File: src/rtl/l1_l2_arbiter.sv
// Round-robin arbiter sharing the single L2 request port between L1I and L1D.
// One transaction is latched per grant and held stable until L2 signals ready.
module l1_l2_arbiter #(
    parameter int unsigned TAG_W   = 22,
    parameter int unsigned IDX_W   = 4,
    parameter int unsigned TIMEOUT = 1024,
    parameter int unsigned CNT_W   = 11
) (
    input  logic             clk,
    input  logic             nrst,
    // L1I refill side
    input  logic             read_L1I_L2,
    input  logic [TAG_W-1:0] tag_L1I_L2,
    input  logic [IDX_W-1:0] index_L1I_L2,
    output logic             ready_L2_L1I,
    // L1D refill / write-back side
    input  logic             read_L1D_L2,
    input  logic             write_L1D_L2,
    input  logic [TAG_W-1:0] tag_L1D_L2,
    input  logic [IDX_W-1:0] index_L1D_L2,
    input  logic [TAG_W-1:0] write_tag_L1D_L2,
    input  logic [IDX_W-1:0] write_index_L1D_L2,
    output logic             ready_L2_L1D,
    // L2 side
    output logic             read_L1_L2,
    output logic             write_L1_L2,
    output logic [TAG_W-1:0] tag_L1_L2,
    output logic [IDX_W-1:0] index_L1_L2,
    input  logic             ready_L2_L1,
    // status
    output logic [1:0]       grant_o,
    output logic             timeout_o
);

    typedef enum logic [1:0] {
        IDLE  = 2'd0,
        GNT_I = 2'd1,
        GNT_D = 2'd2
    } state_e;

    localparam logic [CNT_W-1:0] TIMEOUT_CNT = CNT_W'(TIMEOUT);

    state_e             state_q, state_d;
    logic               read_q, read_d;
    logic               write_q, write_d;
    logic [TAG_W-1:0]   tag_q, tag_d;
    logic [IDX_W-1:0]   index_q, index_d;
    logic [1:0]         grant_q, grant_d;
    logic               timeout_q, timeout_d;
    logic [CNT_W-1:0]   cnt_q, cnt_d;
    logic               last_d_q, last_d_d;   // 1: L1D owned the last grant

    logic req_i;
    logic req_d;
    logic pick_d;

    assign req_i  = read_L1I_L2;
    assign req_d  = read_L1D_L2 | write_L1D_L2;
    // L1D wins when alone, or on a tie when L1I was served last
    assign pick_d = req_d & (~req_i | ~last_d_q);

    // State and registered outputs
    always_ff @(posedge clk or negedge nrst) begin
        if (!nrst) begin
            state_q   <= IDLE;
            read_q    <= 1'b0;
            write_q   <= 1'b0;
            tag_q     <= '0;
            index_q   <= '0;
            grant_q   <= 2'b00;
            timeout_q <= 1'b0;
            cnt_q     <= '0;
            last_d_q  <= 1'b0;
        end else begin
            state_q   <= state_d;
            read_q    <= read_d;
            write_q   <= write_d;
            tag_q     <= tag_d;
            index_q   <= index_d;
            grant_q   <= grant_d;
            timeout_q <= timeout_d;
            cnt_q     <= cnt_d;
            last_d_q  <= last_d_d;
        end
    end

    // Grant selection, transaction latch, completion and wait counting
    always_comb begin
        state_d   = state_q;
        read_d    = read_q;
        write_d   = write_q;
        tag_d     = tag_q;
        index_d   = index_q;
        grant_d   = grant_q;
        timeout_d = timeout_q;
        cnt_d     = cnt_q;
        last_d_d  = last_d_q;

        case (state_q)
            IDLE: begin
                if (pick_d) begin
                    state_d = GNT_D;
                    grant_d = 2'b10;
                    cnt_d   = '0;
                    if (write_L1D_L2) begin
                        // write-back first; a pending refill gets its own grant later
                        write_d = 1'b1;
                        read_d  = 1'b0;
                        tag_d   = write_tag_L1D_L2;
                        index_d = write_index_L1D_L2;
                    end else begin
                        write_d = 1'b0;
                        read_d  = 1'b1;
                        tag_d   = tag_L1D_L2;
                        index_d = index_L1D_L2;
                    end
                end else if (req_i) begin
                    state_d = GNT_I;
                    grant_d = 2'b01;
                    cnt_d   = '0;
                    write_d = 1'b0;
                    read_d  = 1'b1;
                    tag_d   = tag_L1I_L2;
                    index_d = index_L1I_L2;
                end
            end
            GNT_I, GNT_D: begin
                if (ready_L2_L1) begin
                    state_d  = IDLE;
                    read_d   = 1'b0;
                    write_d  = 1'b0;
                    grant_d  = 2'b00;
                    cnt_d    = '0;
                    last_d_d = (state_q == GNT_D);
                end else begin
                    if (cnt_q != TIMEOUT_CNT) begin
                        cnt_d = cnt_q + CNT_W'(1);
                    end
                    if (cnt_d == TIMEOUT_CNT) begin
                        timeout_d = 1'b1;
                    end
                end
            end
            default: begin
                state_d = IDLE;
                read_d  = 1'b0;
                write_d = 1'b0;
                grant_d = 2'b00;
            end
        endcase
    end

    // Ready is routed to the current owner only, in the same cycle
    assign ready_L2_L1I = ready_L2_L1 & (state_q == GNT_I);
    assign ready_L2_L1D = ready_L2_L1 & (state_q == GNT_D);

    assign read_L1_L2  = read_q;
    assign write_L1_L2 = write_q;
    assign tag_L1_L2   = tag_q;
    assign index_L1_L2 = index_q;
    assign grant_o     = grant_q;
    assign timeout_o   = timeout_q;

endmodule

File: config.mk
export PLATFORM = ihp-sg13g2
export DESIGN_NAME = l1_l2_arbiter
export DESIGN_NICKNAME = d
export VERILOG_FILES = /design/src/rtl/l1_l2_arbiter.sv
export SDC_FILE = /design/constraint.sdc
export NUM_CORES = 1
export LEC_CHECK = 0
export BUFFER_PORTS_ARGS = -buffer_cell sg13g2_buf_2
export CAP_MARGIN = 20
export CORE_MARGIN = 20
export CORE_UTILIZATION = 45
export DETAILED_ROUTE_END_ITERATION = 12
export PLACE_DENSITY = 0.87
export SYNTH_ARGS = -nofsm -noshare
export SYNTH_HDL_FRONTEND = slang
export SYNTH_SLANG_ARGS = --single-unit
File: constraint.sdc
create_clock -name clk -period 1.9 [get_ports clk]
set_input_delay 0.285 -clock clk [delete_from_list [all_inputs] [get_ports clk]]
set_output_delay 0.285 -clock clk [all_outputs]
set_load 0.005 [all_outputs]
File: ihp-sg13g2_excerpts/config.mk
# From ihp-sg13g2/config.mk (excerpt)
# A value set with ?= is a default, which the design's own settings replace.
export DONT_USE_CELLS += \
sg13g2_lgcp_1 \
sg13g2_sighold \
sg13g2_slgcp_1 \
sg13g2_dfrbp_2
export IO_PLACER_V ?= Metal2
export IO_PLACER_H ?= Metal3
export CORE_MARGIN ?= 17.5
export PLACE_DENSITY ?= 0.65
export MIN_ROUTING_LAYER    ?= Metal2
export MAX_ROUTING_LAYER    ?= Metal5
File: ihp-sg13g2_excerpts/tech.lef
# From ihp-sg13g2/lef/sg13g2_tech.lef (excerpt)
LAYER Metal1
  TYPE ROUTING ;
  DIRECTION HORIZONTAL ;
  PITCH 0.42 ;
  WIDTH 0.16 ;
END Metal1
LAYER Metal2
  TYPE ROUTING ;
  DIRECTION VERTICAL ;
  PITCH 0.48 ;
  WIDTH 0.20 ;
END Metal2
LAYER Metal3
  TYPE ROUTING ;
  DIRECTION HORIZONTAL ;
  PITCH 0.42 ;
  WIDTH 0.20 ;
END Metal3
LAYER Metal4
  TYPE ROUTING ;
  DIRECTION VERTICAL ;
  PITCH 0.48 ;
  WIDTH 0.20 ;
END Metal4
LAYER Metal5
  TYPE ROUTING ;
  DIRECTION HORIZONTAL ;
  PITCH 0.42 ;
  WIDTH 0.20 ;
END Metal5
# From ihp-sg13g2/lef/sg13g2_stdcell.lef (excerpt)
SITE CoreSite
  CLASS CORE ;
  SIZE 0.48 BY 3.78 ;
END CoreSite
File: ihp-sg13g2_excerpts/setRC.tcl
# From ihp-sg13g2/setRC.tcl (excerpt)
# kohm/um and pF/um, for estimates until the routed wires are extracted.
set_layer_rc -layer Metal2 -resistance 2.53519E-03 -capacitance 1.69121E-04
set_layer_rc -layer Metal3 -resistance 1.54329E-03 -capacitance 1.82832E-04
set_layer_rc -layer Metal4 -resistance 6.31424E-04 -capacitance 1.66454E-04
set_layer_rc -layer Metal5 -resistance 6.84051E-04 -capacitance 8.57431E-05
set_wire_rc -signal -resistance 2.07259E-03 -capacitance 1.73072E-04
set_wire_rc -clock -resistance 2.48603E-03 -capacitance 1.44812E-04
File: ihp-sg13g2_excerpts/cells.lib
/* Excerpt of the cell library that the flow read, with its values unchanged. It holds, for a
   selection of cell families, the type with the most total area after synthesis of the first run.
   Some cells of the worst setup path after synthesis of the first run are included. Delay tables
   are given for some arcs of that path, cut to the rows and columns near its slews and loads. Where
   several tables fit an arc's edges, the slowest sets its delay; tables that set no delay on this
   path are left out. Other cells, attributes and tables are omitted. */
/* ihp-sg13g2/lib/sg13g2_stdcell_typ_1p20V_25C.lib */
library (sg13g2_stdcell_typ_1p20V_25C) {
  delay_model : table_lookup;
  capacitive_load_unit (1,pf);
  leakage_power_unit : "1pW";
  time_unit : "1ns";
  voltage_unit : "1V";
  nom_temperature : 25;
  nom_voltage : 1.2;
  operating_conditions (sg13g2_stdcell_typ_1p20V_25C) {
    process : 1;
    temperature : 25;
    voltage : 1.2;
  }
  lu_table_template (TIMING_DELAY_7x7ds1) {
    variable_1 : input_net_transition;
    variable_2 : total_output_net_capacitance;
  }
  cell (sg13g2_a21o_1) {
    area : 12.7008;
    cell_leakage_power : 158.296;
    pin (X) {
      direction : "output";
      function : "((A1*A2)+B1)";
    }
    pin (A1) {
      direction : "input";
      capacitance : 0.00271758;
      rise_capacitance : 0.00270998;
      fall_capacitance : 0.00272519;
    }
    pin (A2) {
      direction : "input";
      capacitance : 0.00280734;
      rise_capacitance : 0.00285139;
      fall_capacitance : 0.00276328;
    }
    pin (B1) {
      direction : "input";
      capacitance : 0.00263163;
      rise_capacitance : 0.00269596;
      fall_capacitance : 0.00256731;
    }
  }
  cell (sg13g2_buf_4) {
    area : 14.5152;
    pin (X) {
      direction : "output";
      function : "A";
      timing () {
        related_pin : "A";
        timing_sense : positive_unate;
        timing_type : combinational;
        cell_rise (TIMING_DELAY_7x7ds1) {
          index_1 ("0.0186, 0.0966");
          index_2 ("0.001, 0.0936, 0.156");
          values ( \
            "0.0708627, 0.146472, 0.190494", \
            "0.112562, 0.189354, 0.233147" \
          );
        }
      }
    }
    pin (A) {
      direction : "input";
      capacitance : 0.00370215;
      rise_capacitance : 0.0038592;
      fall_capacitance : 0.00354511;
    }
  }
  cell (sg13g2_dfrbpq_1) {
    area : 48.9888;
    cell_leakage_power : 510.516;
    pin (Q) {
      direction : "output";
      function : "IQ";
    }
    pin (CLK) {
      direction : "input";
      capacitance : 0.00276968;
      rise_capacitance : 0.00296935;
      fall_capacitance : 0.00253673;
    }
    pin (D) {
      direction : "input";
      capacitance : 0.00141962;
      rise_capacitance : 0.00140953;
      fall_capacitance : 0.00142972;
    }
    pin (RESET_B) {
      direction : "input";
      capacitance : 0.00508666;
      rise_capacitance : 0.00509659;
      fall_capacitance : 0.00507838;
    }
    ff (IQ,IQN) {
      clear : "RESET_B'";
      clocked_on : "CLK";
      next_state : "D";
    }
  }
  cell (sg13g2_mux2_1) {
    area : 18.144;
    cell_leakage_power : 246.339;
    pin (X) {
      direction : "output";
      function : "(!S*A0)+(S*A1)";
      timing () {
        related_pin : "S";
        timing_sense : negative_unate;
        timing_type : combinational;
        when : "(A0 * !A1)";
        cell_fall (TIMING_DELAY_7x7ds1) {
          index_1 ("0.0186, 0.0966");
          index_2 ("0.001, 0.0234, 0.039");
          values ( \
            "0.138607, 0.204684, 0.240811", \
            "0.171992, 0.237997, 0.274246" \
          );
        }
      }
    }
    pin (A0) {
      direction : "input";
      capacitance : 0.00278055;
      rise_capacitance : 0.00282301;
      fall_capacitance : 0.00273808;
    }
    pin (A1) {
      direction : "input";
      capacitance : 0.00288461;
      rise_capacitance : 0.0029269;
      fall_capacitance : 0.00284232;
    }
    pin (S) {
      direction : "input";
      capacitance : 0.00505031;
      rise_capacitance : 0.00509659;
      fall_capacitance : 0.00500403;
    }
  }
  cell (sg13g2_nand2_1) {
    area : 7.2576;
    pin (Y) {
      direction : "output";
      function : "!(A*B)";
      timing () {
        related_pin : "A";
        timing_sense : negative_unate;
        timing_type : combinational;
        cell_rise (TIMING_DELAY_7x7ds1) {
          index_1 ("0.0186, 0.0966");
          index_2 ("0.001, 0.0234, 0.039");
          values ( \
            "0.022718, 0.0868603, 0.130096", \
            "0.0437056, 0.129513, 0.174291" \
          );
        }
      }
    }
    pin (A) {
      direction : "input";
      capacitance : 0.00288593;
      rise_capacitance : 0.00292764;
      fall_capacitance : 0.00284422;
    }
    pin (B) {
      direction : "input";
      capacitance : 0.00297812;
      rise_capacitance : 0.00309603;
      fall_capacitance : 0.0028602;
    }
  }
  cell (sg13g2_nor2b_1) {
    area : 9.072;
    pin (Y) {
      direction : "output";
      function : "!(A+!B_N)";
      timing () {
        related_pin : "B_N";
        timing_sense : positive_unate;
        timing_type : combinational;
        cell_rise (TIMING_DELAY_7x7ds1) {
          index_1 ("0.0186, 0.0966");
          index_2 ("0.001, 0.0234");
          values ( \
            "0.0718906, 0.203199", \
            "0.105429, 0.236985" \
          );
        }
      }
    }
    pin (A) {
      direction : "input";
      capacitance : 0.00292348;
      rise_capacitance : 0.00299738;
      fall_capacitance : 0.00284958;
    }
    pin (B_N) {
      direction : "input";
      capacitance : 0.00226593;
      rise_capacitance : 0.00229613;
      fall_capacitance : 0.00223574;
    }
  }
  cell (sg13g2_o21ai_1) {
    area : 9.072;
    cell_leakage_power : 126.64;
    pin (Y) {
      direction : "output";
      function : "!((A1+A2)*B1)";
    }
    pin (A1) {
      direction : "input";
      capacitance : 0.00337155;
      rise_capacitance : 0.00346418;
      fall_capacitance : 0.00327892;
    }
    pin (A2) {
      direction : "input";
      capacitance : 0.0033406;
      rise_capacitance : 0.00352754;
      fall_capacitance : 0.00315366;
    }
    pin (B1) {
      direction : "input";
      capacitance : 0.00320963;
      rise_capacitance : 0.00329962;
      fall_capacitance : 0.00311964;
    }
  }
}
# --- Yosys cells after proc, flatten, opt, wreduce, memory -nomap -nowiden ---
# Cells that the tools add are included.
op_classes:
  n_addsub: 1
  n_eq_ne: 6
  mux: 26
  bitwise_logic: 8
  n_reduce_logical: 9
ops:
  columns: ["operator", "n"]
  rows:
  - ["$mux 11", 6]
  - ["$mux 22", 3]
  - ["$pmux 11 s2", 1]
  - ["$mux 4", 3]
  - ["$add 11x1->11 const B", 1]
  - ["$eq 11x11->1 const B", 1]
  - ["$ne 11x11->1 const B", 1]
  - ["$reduce_and 2->1", 4]
  - ["$mux 1", 7]
  - ["$mux 2", 3]
  - ["$pmux 1 s2", 2]
  - ["$pmux 2 s2", 1]
  - ["$reduce_bool 2->1", 2]
  - ["$and 1x1->1", 3]
  - ["$ne 3x3->1 const B", 1]
  - ["$not 1->1", 3]
  - ["$reduce_and 3->1", 1]
  - ["$eq 2x1->1 const B", 1]
  - ["$eq 2x2->1 const B", 1]
  - ["$logic_not 2->1", 1]
  - ["$ne 2x2->1 const B", 1]
  - ["$or 1x1->1", 2]
  - ["$reduce_or 2->1", 1]
word_totals:
  ff_bits: 43
  out_inout_bits: 33
  elab_cells: 58

# --- Longest topological paths before layout ---
# Gate-level depths: netlist of the first run.
depth:
  word_depth: 6
  depth_mapped: 6
  ltp_nobuf: 4

# --- Worst setup path after synthesis of the first run ---
# Ideal clock, no wire load.
synth_timing:
  kind: "input -> register"
  startpoint: "input read_L1I_L2"
  endpoint: "register index_q[0], in the netlist index_L1_L2[0]"
  arrival_time_ns: 0.958
  path_slack_ns: 0.820
  path_stages: 6
  path_buffers: 2
  path_cell_list: "nand2_1 nor2b_1 buf_4 buf_4 mux2_1 mux2_1"
synth_via:
  elab_chain_cells: 5
synth_lines:
  columns: ["element", "line_no", "rtl"]
  rows:
  - ["start, declared", "12", "input logic read_L1I_L2,"]
  - ["$not 1->1", "60", "assign pick_d = req_d & (~req_i | ~last_d_q);"]
  - ["$or 1x1->1", "60", null]
  - ["$and 1x1->1", "60", null]
  - ["$reduce_bool 2->1 (no line)", null, null]
  - ["$reduce_and 2->1 (no line)", null, null]
  - ["end signal, assigned", "79", "index_q <= index_d;"]
  - ["end, declared", "47", "logic [IDX_W-1:0] index_q, index_d;"]
# Parallel ways exist; a longest one is shown, timed or not.
# A chain may end at the register's enable or synchronous reset.

# --- Cells and area after synthesis of the first run, for the excerpt's cell types ---
synth_cell_usage:
  columns: ["cell_type", "n", "area_um2"]
  rows:
  - ["dfrbpq_1", 43, 2106.5]
  - ["mux2_1", 80, 1451.5]
  - ["a21o_1", 11, 139.7]
  - ["o21ai_1", 12, 108.9]
  - ["buf_4", 6, 87.1]
  - ["nand2_1", 9, 65.3]
  - ["nor2b_1", 5, 45.4]
  - ["types not in the excerpt (21)", 55, 526.1]
  - ["total", 221, 4530.5]

# --- Cell delays on the worst setup path before layout of the first run ---
# Ideal clock, no wire load.
synth_path_start:
  kind: "input -> register"
  port_arrival_ns: 0.2850
synth_path_arcs:
  columns: ["cell_type", "arc", "edge_in_out", "in_slew_ns", "output_load_pF", "arc_delay_ns", "t_out_ns"]
  rows:
  - ["nand2_1", "A->Y", "fall->rise", 0.0000, 0.0085, 0.0374, 0.3224]
  - ["nor2b_1", "B_N->Y", "rise->rise", 0.0491, 0.0039, 0.1018, 0.4242]
  - ["buf_4", "A->X", "rise->rise", 0.0511, 0.0485, 0.1273, 0.5515]
  - ["buf_4", "A->X", "rise->rise", 0.0650, 0.0510, 0.1368, 0.6883]
  - ["mux2_1", "S->X", "rise->fall", 0.0677, 0.0028, 0.1650, 0.8534]
  - ["mux2_1", "A1->X", "fall->fall", 0.0351, 0.0014, 0.1051, 0.9585]
synth_capture:
  arrival_time_ns: 0.9585
  t_required_ns: 1.7782
  path_slack_ns: 0.8198

==> results of run 1 <==
## power groups by stage
stage                     logic, uW  registers [uW]  clock network (uW)
after floorplan                 690            1820                   0
after detailed placement       1130            1840                   0
after CTS                      1130            1830                 396
after global routing           1210            1860                 428
after global placement         1090            1840                   0
final                          1110            1830                 384
## flip-flops by register name, indices dropped and copies added, names as in the netlist
signal,cells
read_L1_L2,1
timeout_o,1
write_L1_L2,1
cnt_q,11
last_d_q,1
tag_L1_L2,22
grant_o,2
index_L1_L2,4
## path summary, 6_finish.rpt
kind / to
worst max-delay path: tag_L1_L2[6]
worst min-delay path: grant_o[1]
worst max register to register: tag_L1_L2[6]
worst min register to register: timeout_o
max in group asynchronous: tag_L1_L2[17]
min in group asynchronous: tag_L1_L2[2]
## synthesized netlist by cell type
| library cell | count | area share [%] |
|---|---|---|
| o21ai_1 | 12 | 2.4 |
| inv_1 | 8 | 0.96 |
| xnor2_1 | 1 | 0.32 |
| nand2_1 | 9 | 1.4 |
| a21o_1 | 11 | 3.1 |
| buf_1 | 1 | 0.16 |
| and3_1 | 2 | 0.56 |
| nor2b_1 | 5 | 1.0 |
| nor3_2 | 1 | 0.36 |
| nand2b_1 | 1 | 0.20 |
| a22oi_1 | 1 | 0.24 |
| mux2_1 | 80 | 32 |
| and3_2 | 1 | 0.28 |
| nor2_2 | 1 | 0.24 |
| buf_8 | 1 | 0.52 |
| dfrbpq_1 | 43 | 46 |
| a21oi_1 | 4 | 0.80 |
| nor2_1 | 6 | 0.96 |
| or2_1 | 1 | 0.20 |
| nor4_1 | 3 | 0.72 |
| buf_2 | 3 | 0.60 |
| xor2_1 | 1 | 0.32 |
| buf_4 | 6 | 1.9 |
| nand3_1 | 4 | 0.80 |
| and2_1 | 3 | 0.60 |
| nand4_1 | 6 | 1.4 |
| and4_1 | 1 | 0.32 |
| nor3_1 | 5 | 1.0 |
## cell families after synthesis
| family | count (synthesis) | share of synthesized area [%] |
|---|---|---|
| mux | 80 | 32.0 |
| simple gates | 49 | 10.1 |
| compound gates | 28 | 6.53 |
| xor+xnor | 2 | 0.641 |
| buf+inv | 19 | 4.17 |
| flops | 43 | 46.5 |
## per-stage QoR
| step | instances | utilization (%) |
|---|---|---|
| 5_1_grt | 359 | 60.8 |
| 2_1_floorplan | 221 | - |
| 4_1_cts | 359 | 60.8 |
| 3_5_place_dp | 345 | 59.1 |
| 3_3_place_gp | 345 | 59.1 |
| 6_report | 359 | 60.8 |
## per-layer routing
| layer | track usage (%) | vias up |
|---|---|---|
| Metal1 | - | 1104 |
| Metal2 | 18.1 | 912 |
| Metal3 | 12.0 | 31 |
| Metal4 | 0 | 0 |
| Metal5 | 0 | - |
## area by class of cell
class | instances | area, um2 | area share, %
clock buffer | 9 | 131 | 2.28
clock inverter | 5 | 27.2 | 0.475
inverter | 8 | 43.5 | 0.759
multi-input combinational | 159 | 2240 | 39.0
sequential | 43 | 2110 | 36.7
timing repair buffer | 135 | 1190 | 20.8
## worst register-to-register path, stage by stage, from the launching register on
cell and delay [ns]:
dfrbpq_1 0.24, nor2_2 0.12, nor2b_1 0.32, buf_1 0.29, mux2_1 0.22
==> impl_metrics.py, run 1 <==
metrics = {
    "outcome": {
        "status": "finished clean",
    },
    "global_routing": {
        "grt_overflow": 0,
        "first_global_vias": 2211,
        "grt_pass1_wl_um": 15800,
        "grt_antenna_before_repair": 0,
        "grt_max_degree": 9,
        "grtUsageTotal_pct": 7.34,
    },
    "critical_path": {
        "worst_ep_arrival_time_ns": 1.43,
        "critPathMaxStageDelay_ns": 0.32,
        "worst-path-stages": 4,
        "r2r-start": "grant_o[1]",
        "rr_worst_depth": 4,
        "crit_buf_inv": 1,
        "startpoint": "grant_o[1]",
        "end_kind": "flip-flop",
        "crit_family": "simple AND/OR/NAND/NOR gates",
        "regToRegSetupSlack_ns": 0.58,
        "crit_fanout": 8,
        "crit_type": "reg -> reg",
        "start_kind": "flip-flop",
        "slowest_stage": "nor2b_1",
        "worstPathRequired_ns": 2.01,
        "path_cells": "nor2_2 -> nor2b_1 -> buf_1 -> mux2_1",
    },
    "timing": {
        "fin_skew_ns": 0.00662,
        "post-route-min-period_ns": 1.32,
        "max_freq_ghz": 0.758,
        "hold_slack_ns": 0.246,
        "setup_slack_ns": 0.581,
        "slew_headroom_pct": 87.2,
        "drv_fanout": 0,
        "period_share_pct": 69.4,
        "final-hold-violation-count": 0,
        "setup_viol": 0,
        "rsz0062_at_grt": "no",
        "slew_violations": 0,
        "fin_tns_setup_ns": 0,
        "tightest_slew_ns": 0.322,
    },
    "pwr": {
        "clkPwrFrac_pct": 11.6,
        "irDropWorstVdd_mv": 6.91,
        "internal-power_uw": 2530,
        "leakagePower_uw": 0.269,
        "p_total_uw": 3320,
        "pwr-share-comb_pct": 33.4,
        "p_seq_share_pct": 55.0,
        "p_sw_uw": 789,
        "swShare_pct": 23.8,
        "p_per_area_nw_per_um2": 579,
    },
    "logic_synthesis": {
        "synth_area_per_cell_um2": 20.5,
        "yosysSeqAreaShare_pct": 46.5,
        "syn_nets": 305,
        "syn_area_um2": 4530,
        "ys_types": 28,
        "ys_ff_latch": 43,
        "synthCells": 221,
        "ys_warn_count": 1,
    },
    "drt": {
        "wl_metal3_um": 4780,
        "drc": 0,
        "drt_iter0_drc": 55,
        "wl_metal2_um": 5520,
        "metal4_length_um": 153,
        "highest_layer": "Metal4",
        "routedWlPerCell_um": 29.1,
        "drt-total-wl_um": 10500,
        "routed-via-count": 2047,
        "firstDrtPassIters": 4,
        "via_per_inst": 5.70,
        "ant_nets": 0,
    },
    "cts": {
        "hold_buffers": 0,
        "root_buffer": "buf_4",
        "clock_latency_ns": 0.23,
        "h-tree-depth": 3,
        "cts_buffer_depth": 2,
        "clkTransAtPathRegs_ns": 0.05,
        "cts_sinks": 43,
        "cts_resized": 0,
        "tritoncts": "done",
        "cts_made_buffers": 9,
        "postCtsSetupRepairBufs": 0,
    },
    "die": {
        "coreArea_um2": 9430,
        "die_x_um": 140,
        "num_rows": 25,
        "tap_cells": 0,
        "die_y_um": 140,
        "initial_utilization_pct": 48.0,
        "io_pins": 117,
        "die-area_um2": 19700,
    },
    "layout": {
        "diodes": 0,
        "nFillCells": 490,
        "final_common_cell": "buf_2",
        "final_cell_mix": "buf_2 (117), mux2_1 (80), dfrbpq_1 (43)",
        "syn_to_final_growth_pct": 26.6,
        "final_area_um2": 5740,
        "drive_above_1_share_pct": 35.9,
        "final_nets": 440,
    },
    "placed_design": {
        "placed_area_um2": 5580,
        "portBuffers": 116,
        "place_ws_ns": 0.420,
        "dp_hpwl_um": 8710,
        "place_congestion": 0.580,
    },
    "hold_path": {
        "hold-path-cell-count": 2,
        "hold_class": "in -> reg",
        "hold_start": "ready_L2_L1",
    },
    "job": {
        "maxCapViolCount": 0,
    },
}
(Power assumes the default switching activity.)
==> inputs of run 2 (changes only) <==
PLACE_DENSITY = 0.9   (was 0.87)
clock period = 1.1 ns   (was 1.9 ns; I/O delays follow)
==> impl_metrics.py, run 2 (synthesis results as in run 1) <==
metrics = {
    "critical_path": {
        "path_cells": "and4_1 -> buf_2 -> and3_1 -> nand4_1 -> o21ai_1",
        "crit_buf_inv": 1,
        "r2r-start": "cnt_q[2]",
        "crit_family": "simple AND/OR/NAND/NOR gates",
        "crit_type": "reg -> reg",
        "r2r-end": "cnt_q[9]",
        "slowest_stage": "dfrbpq_1",
        "rr_worst_depth": 5,
        "worst-path-stages": 5,
        "end_kind": "flip-flop",
        "crit_fanout": 6,
        "worstPathRequired_ns": 1.20,
        "start_kind": "flip-flop",
        "worst_ep_arrival_time_ns": 1.15,
        "regToRegSetupSlack_ns": 0.05,
        "critPathMaxStageDelay_ns": 0.24,
    },
    "cts": {
        "cts_resized": 1,
        "cts_made_buffers": 9,
        "hold_buffers": 0,
        "cts_buffer_depth": 2,
        "clock_latency_ns": 0.23,
        "cts_sinks": 43,
        "h-tree-depth": 3,
        "tritoncts": "done",
        "root_buffer": "buf_4",
        "clkTransAtPathRegs_ns": 0.04,
        "postCtsSetupRepairBufs": 0,
    },
    "hold_path": {
        "whs_endpoint": "grant_o[1]",
        "hold-path-cell-count": 2,
        "hold_class": "in -> reg",
        "hold_start": "ready_L2_L1",
    },
    "timing": {
        "final-hold-violation-count": 0,
        "slew_violations": 0,
        "period_share_pct": 95.0,
        "fin_skew_ns": 0.00418,
        "rsz0062_at_grt": "no",
        "setup_viol": 0,
        "max_freq_ghz": 0.956,
        "fin_tns_setup_ns": 0,
        "post-route-min-period_ns": 1.05,
        "tightest_slew_ns": 0.291,
        "slew_headroom_pct": 88.4,
        "drv_fanout": 0,
    },
    "die": {
        "num_rows": 25,
        "die_y_um": 140,
        "coreArea_um2": 9430,
        "initial_utilization_pct": 48.0,
        "tap_cells": 0,
        "io_pins": 117,
        "die_x_um": 140,
        "die-area_um2": 19700,
    },
    "placed_design": {
        "portBuffers": 116,
        "dp.cells": 359,
        "dp_hpwl_um": 8820,
        "place_congestion": 0.591,
    },
    "drt": {
        "firstDrtPassIters": 4,
        "highest_layer": "Metal4",
        "wl_metal3_um": 4700,
        "routedWlPerCell_um": 28.3,
        "drc": 0,
        "via_per_inst": 5.67,
        "ant_nets": 0,
        "routed-via-count": 2116,
        "wl_metal2_um": 5620,
        "drt_iter0_drc": 87,
        "drt-total-wl_um": 10500,
        "metal4_length_um": 225,
    },
    "layout": {
        "final_cell_mix": "buf_2 (125), mux2_1 (80), dfrbpq_1 (41)",
        "layout.cells.non_filler": 373,
        "largest_reg_flops": 22,
        "nFillCells": 455,
        "utilization_pct": 63.4,
        "diodes": 0,
        "drive_above_1_share_pct": 40.2,
        "multi_input_area_um2": 2240,
        "final_nets": 454,
        "syn_to_final_growth_pct": 32.0,
        "ff_latch_area_um2": 2110,
        "final_common_cell": "buf_2",
    },
    "pwr": {
        "irDropWorstVdd_mv": 8.50,
        "leakagePower_uw": 0.263,
        "p_total_uw": 5960,
        "p_per_area_nw_per_um2": 997,
    },
    "global_routing": {
        "grt_overflow": 0,
        "grtUsageTotal_pct": 7.34,
        "grt_pass1_wl_um": 15700,
        "grt_max_degree": 9,
        "grt_antenna_before_repair": 0,
        "first_global_vias": 2296,
    },
    "job": {
        "maxCapViolCount": 0,
    },
    "outcome": {
        "status": "finished clean",
    },
}
run 2: changes by cell type in the layout (fill, tap and decap cells not counted), sizes merged:
cell,delta
buf,+14
run 2: how the worst max path moves through the flow:
stage / from / end / slack, ns
2_1_floorplan: cnt_q[1] / timeout_o / 0.11
3_3_place_gp: read_L1I_L2 / tag_L1_L2[3] / 0.07
3_5_place_dp: grant_o[1] / cnt_q[1] / 0.02
4_1_cts: grant_o[1] / cnt_q[1] / 0.03
5_1_grt: grant_o[1] / cnt_q[1] / 0.006
6_report: cnt_q[2] / cnt_q[9] / 0.05
run 2: cell type report:
class,instances,area share (%)
clock buffer,9,2.18
clock inverter,5,0.455
inverter,8,0.728
multi-input combinational,159,37.5
sequential,43,35.3
timing repair buffer,149,23.9
run 2: worst register-to-register path, stage delays in order (launching register included):
cell,delay (ns)
dfrbpq_1,0.24
and4_1,0.20
buf_2,0.12
and3_1,0.16
nand4_1,0.14
o21ai_1,0.06
run 2: metal layers:
metal	up-vias	track usage [%]
Metal1	1135	-
Metal2	941	18.6
Metal3	40	11.6
Metal4	0	0
Metal5	-	0
run 2: power breakdown:
group	switching [uW]	internal, uW	total, uW
logic	834	1320	2150
clock network	342	314	656
registers	219	2930	3150
run 2: per-stage QoR:
| step | hold WS (ns) | area, um2 | setup WS, ns |
|---|---|---|---|
| floorplan | 0.246 | 4530 | 0.114 |
| global placement | 0.276 | 5810 | 0.0745 |
| detailed placement | 0.275 | 5810 | 0.0208 |
| CTS | 0.127 | 5970 | 0.0263 |
| global route | 0.118 | 5980 | 0.00606 |
| finish | 0.131 | 5980 | 0.0545 |
==> inputs of run 3 (changes only) <==
MAX_ROUTING_LAYER = Metal4   (was not set)
==> impl_metrics.py, run 3 (synthesis results as in run 1) <==
metrics = {
    "die": {
        "num_rows": 25,
        "initial_utilization_pct": 48.0,
        "die-area_um2": 19700,
        "io_pins": 117,
        "die_y_um": 140,
        "die_x_um": 140,
        "coreArea_um2": 9430,
        "tap_cells": 0,
    },
    "cts": {
        "root_buffer": "buf_4",
        "cts_buffer_depth": 2,
        "cts_sinks": 43,
        "postCtsSetupRepairBufs": 0,
        "hold_buffers": 0,
        "clkTransAtPathRegs_ns": 0.04,
        "cts_made_buffers": 9,
        "tritoncts": "done",
        "clock_latency_ns": 0.23,
        "h-tree-depth": 3,
    },
    "layout": {
        "multi_input_area_um2": 2240,
        "final_common_cell": "buf_2",
        "utilization_pct": 63.4,
        "final_cell_mix": "buf_2 (125), mux2_1 (80), dfrbpq_1 (41)",
        "nFillCells": 455,
        "syn_to_final_growth_pct": 32.0,
        "drive_above_1_share_pct": 40.2,
        "largest_reg_flops": 22,
        "layout.cells.non_filler": 373,
        "final_nets": 454,
        "ff_latch_area_um2": 2110,
        "diodes": 0,
        "final_area_um2": 5980,
    },
    "timing": {
        "max_freq_ghz": 0.957,
        "fin_skew_ns": 0.00487,
        "post-route-min-period_ns": 1.05,
        "setup_viol": 0,
        "final-hold-violation-count": 0,
        "fin_tns_setup_ns": 0,
        "period_share_pct": 95.0,
        "setup_slack_ns": 0.0546,
        "slew_violations": 0,
        "tightest_slew_ns": 0.299,
        "rsz0062_at_grt": "no",
        "drv_fanout": 0,
        "slew_headroom_pct": 88.1,
    },
    "pwr": {
        "p_per_area_nw_per_um2": 997,
        "leakagePower_uw": 0.263,
        "irDropWorstVdd_mv": 8.47,
    },
    "drt": {
        "drt_iter0_drc": 63,
        "drc": 0,
        "ant_nets": 0,
        "routed-via-count": 2115,
        "firstDrtPassIters": 4,
        "wl_metal2_um": 5660,
        "via_per_inst": 5.67,
        "drt-total-wl_um": 10500,
        "wl_metal3_um": 4670,
        "routedWlPerCell_um": 28.2,
        "metal4_length_um": 173,
    },
    "critical_path": {
        "slowest_stage": "dfrbpq_1",
        "r2r-end": "cnt_q[8]",
        "worst_ep_arrival_time_ns": 1.16,
        "startpoint": "cnt_q[2]",
        "crit_fanout": 6,
        "path_cells": "and4_1 -> buf_2 -> and3_1 -> o21ai_1 -> mux2_1",
        "endpoint": "cnt_q[8]",
        "end_kind": "flip-flop",
        "r2r-start": "cnt_q[2]",
        "rr_worst_depth": 5,
        "start_kind": "flip-flop",
        "regToRegSetupSlack_ns": 0.05,
        "critPathMaxStageDelay_ns": 0.24,
        "worstPathRequired_ns": 1.21,
        "crit_type": "reg -> reg",
    },
    "placed_design": {
        "dp.cells": 359,
        "place_congestion": 0.740,
        "dp_hpwl_um": 8820,
        "place_ws_ns": 0.0208,
        "portBuffers": 116,
        "placed_area_um2": 5810,
    },
    "global_routing": {
        "grtUsageTotal_pct": 10.2,
        "grt_antenna_before_repair": 0,
        "grt_pass1_wl_um": 15700,
        "grt_max_degree": 9,
        "first_global_vias": 2302,
        "grt_overflow": 0,
    },
    "hold_path": {
        "hold-path-cell-count": 2,
        "hold_class": "in -> reg",
    },
    "outcome": {
        "status": "finished clean",
    },
    "job": {
        "maxCapViolCount": 0,
    },
}
[run 3: cell counts in the layout (fill, tap and decap cells not counted)]
Identical to the previous run, type by type.
[run 3: per-stage QoR]
stage                     hold WS, ns  total power, uW
after floorplan                 0.246             4340
after global placement          0.276             5240
after detailed placement        0.275             5320
after CTS                       0.127             5980
after global routing            0.118             6260
final                           0.132             5960
[run 3: critical path: cells and delay by family, from the launching register on]
family,cells,cell delay (ns)
multiplexers,1,0.14
buffers and inverters,1,0.12
AO/OA/AOI/OAI,1,0.08
AND/OR/NAND/NOR,2,0.35
flip-flops,1,0.24
[run 3: worst min-delay path by stage]
| stage | start | endpoint | slack (ns) |
|---|---|---|---|
| global route | ready_L2_L1 | grant_o[1] | 0.12 |
| detailed placement | timeout_o | timeout_o | 0.28 |
| CTS | ready_L2_L1 | grant_o[1] | 0.13 |
| global placement | timeout_o | timeout_o | 0.28 |
| finish | ready_L2_L1 | grant_o[1] | 0.13 |
| floorplan | ready_L2_L1 | grant_o[1] | 0.25 |
[run 3: timing repair]
item / 4_1_cts / 5_1_grt
resized for setup: 1 / 5
pin swaps: 0 / 0
setup endpoints to repair: 1 / 11
[run 3: final cells by class]
type,instances,share of cell area [%]
inverters,8,0.728
multi-input cells,159,37.5
flip-flops and latches,43,35.3
clock buffers,9,2.18
repair buffers,149,23.9
clock inverters,5,0.455
[run 3: layer usage]
layer / vias to the layer above / global-route usage, % / share of wire, %
Metal5: - / - / 0
Metal4: 0 / 0 / 1.6
Metal3: 37 / 11.6 / 44
Metal2: 944 / 18.6 / 54
Metal1: 1134 / - / -
[run 3: report_power, final]
part / internal, uW / switching (uW)
sequential: 2930 / 218
combinational: 1320 / 829
clock: 314 / 349
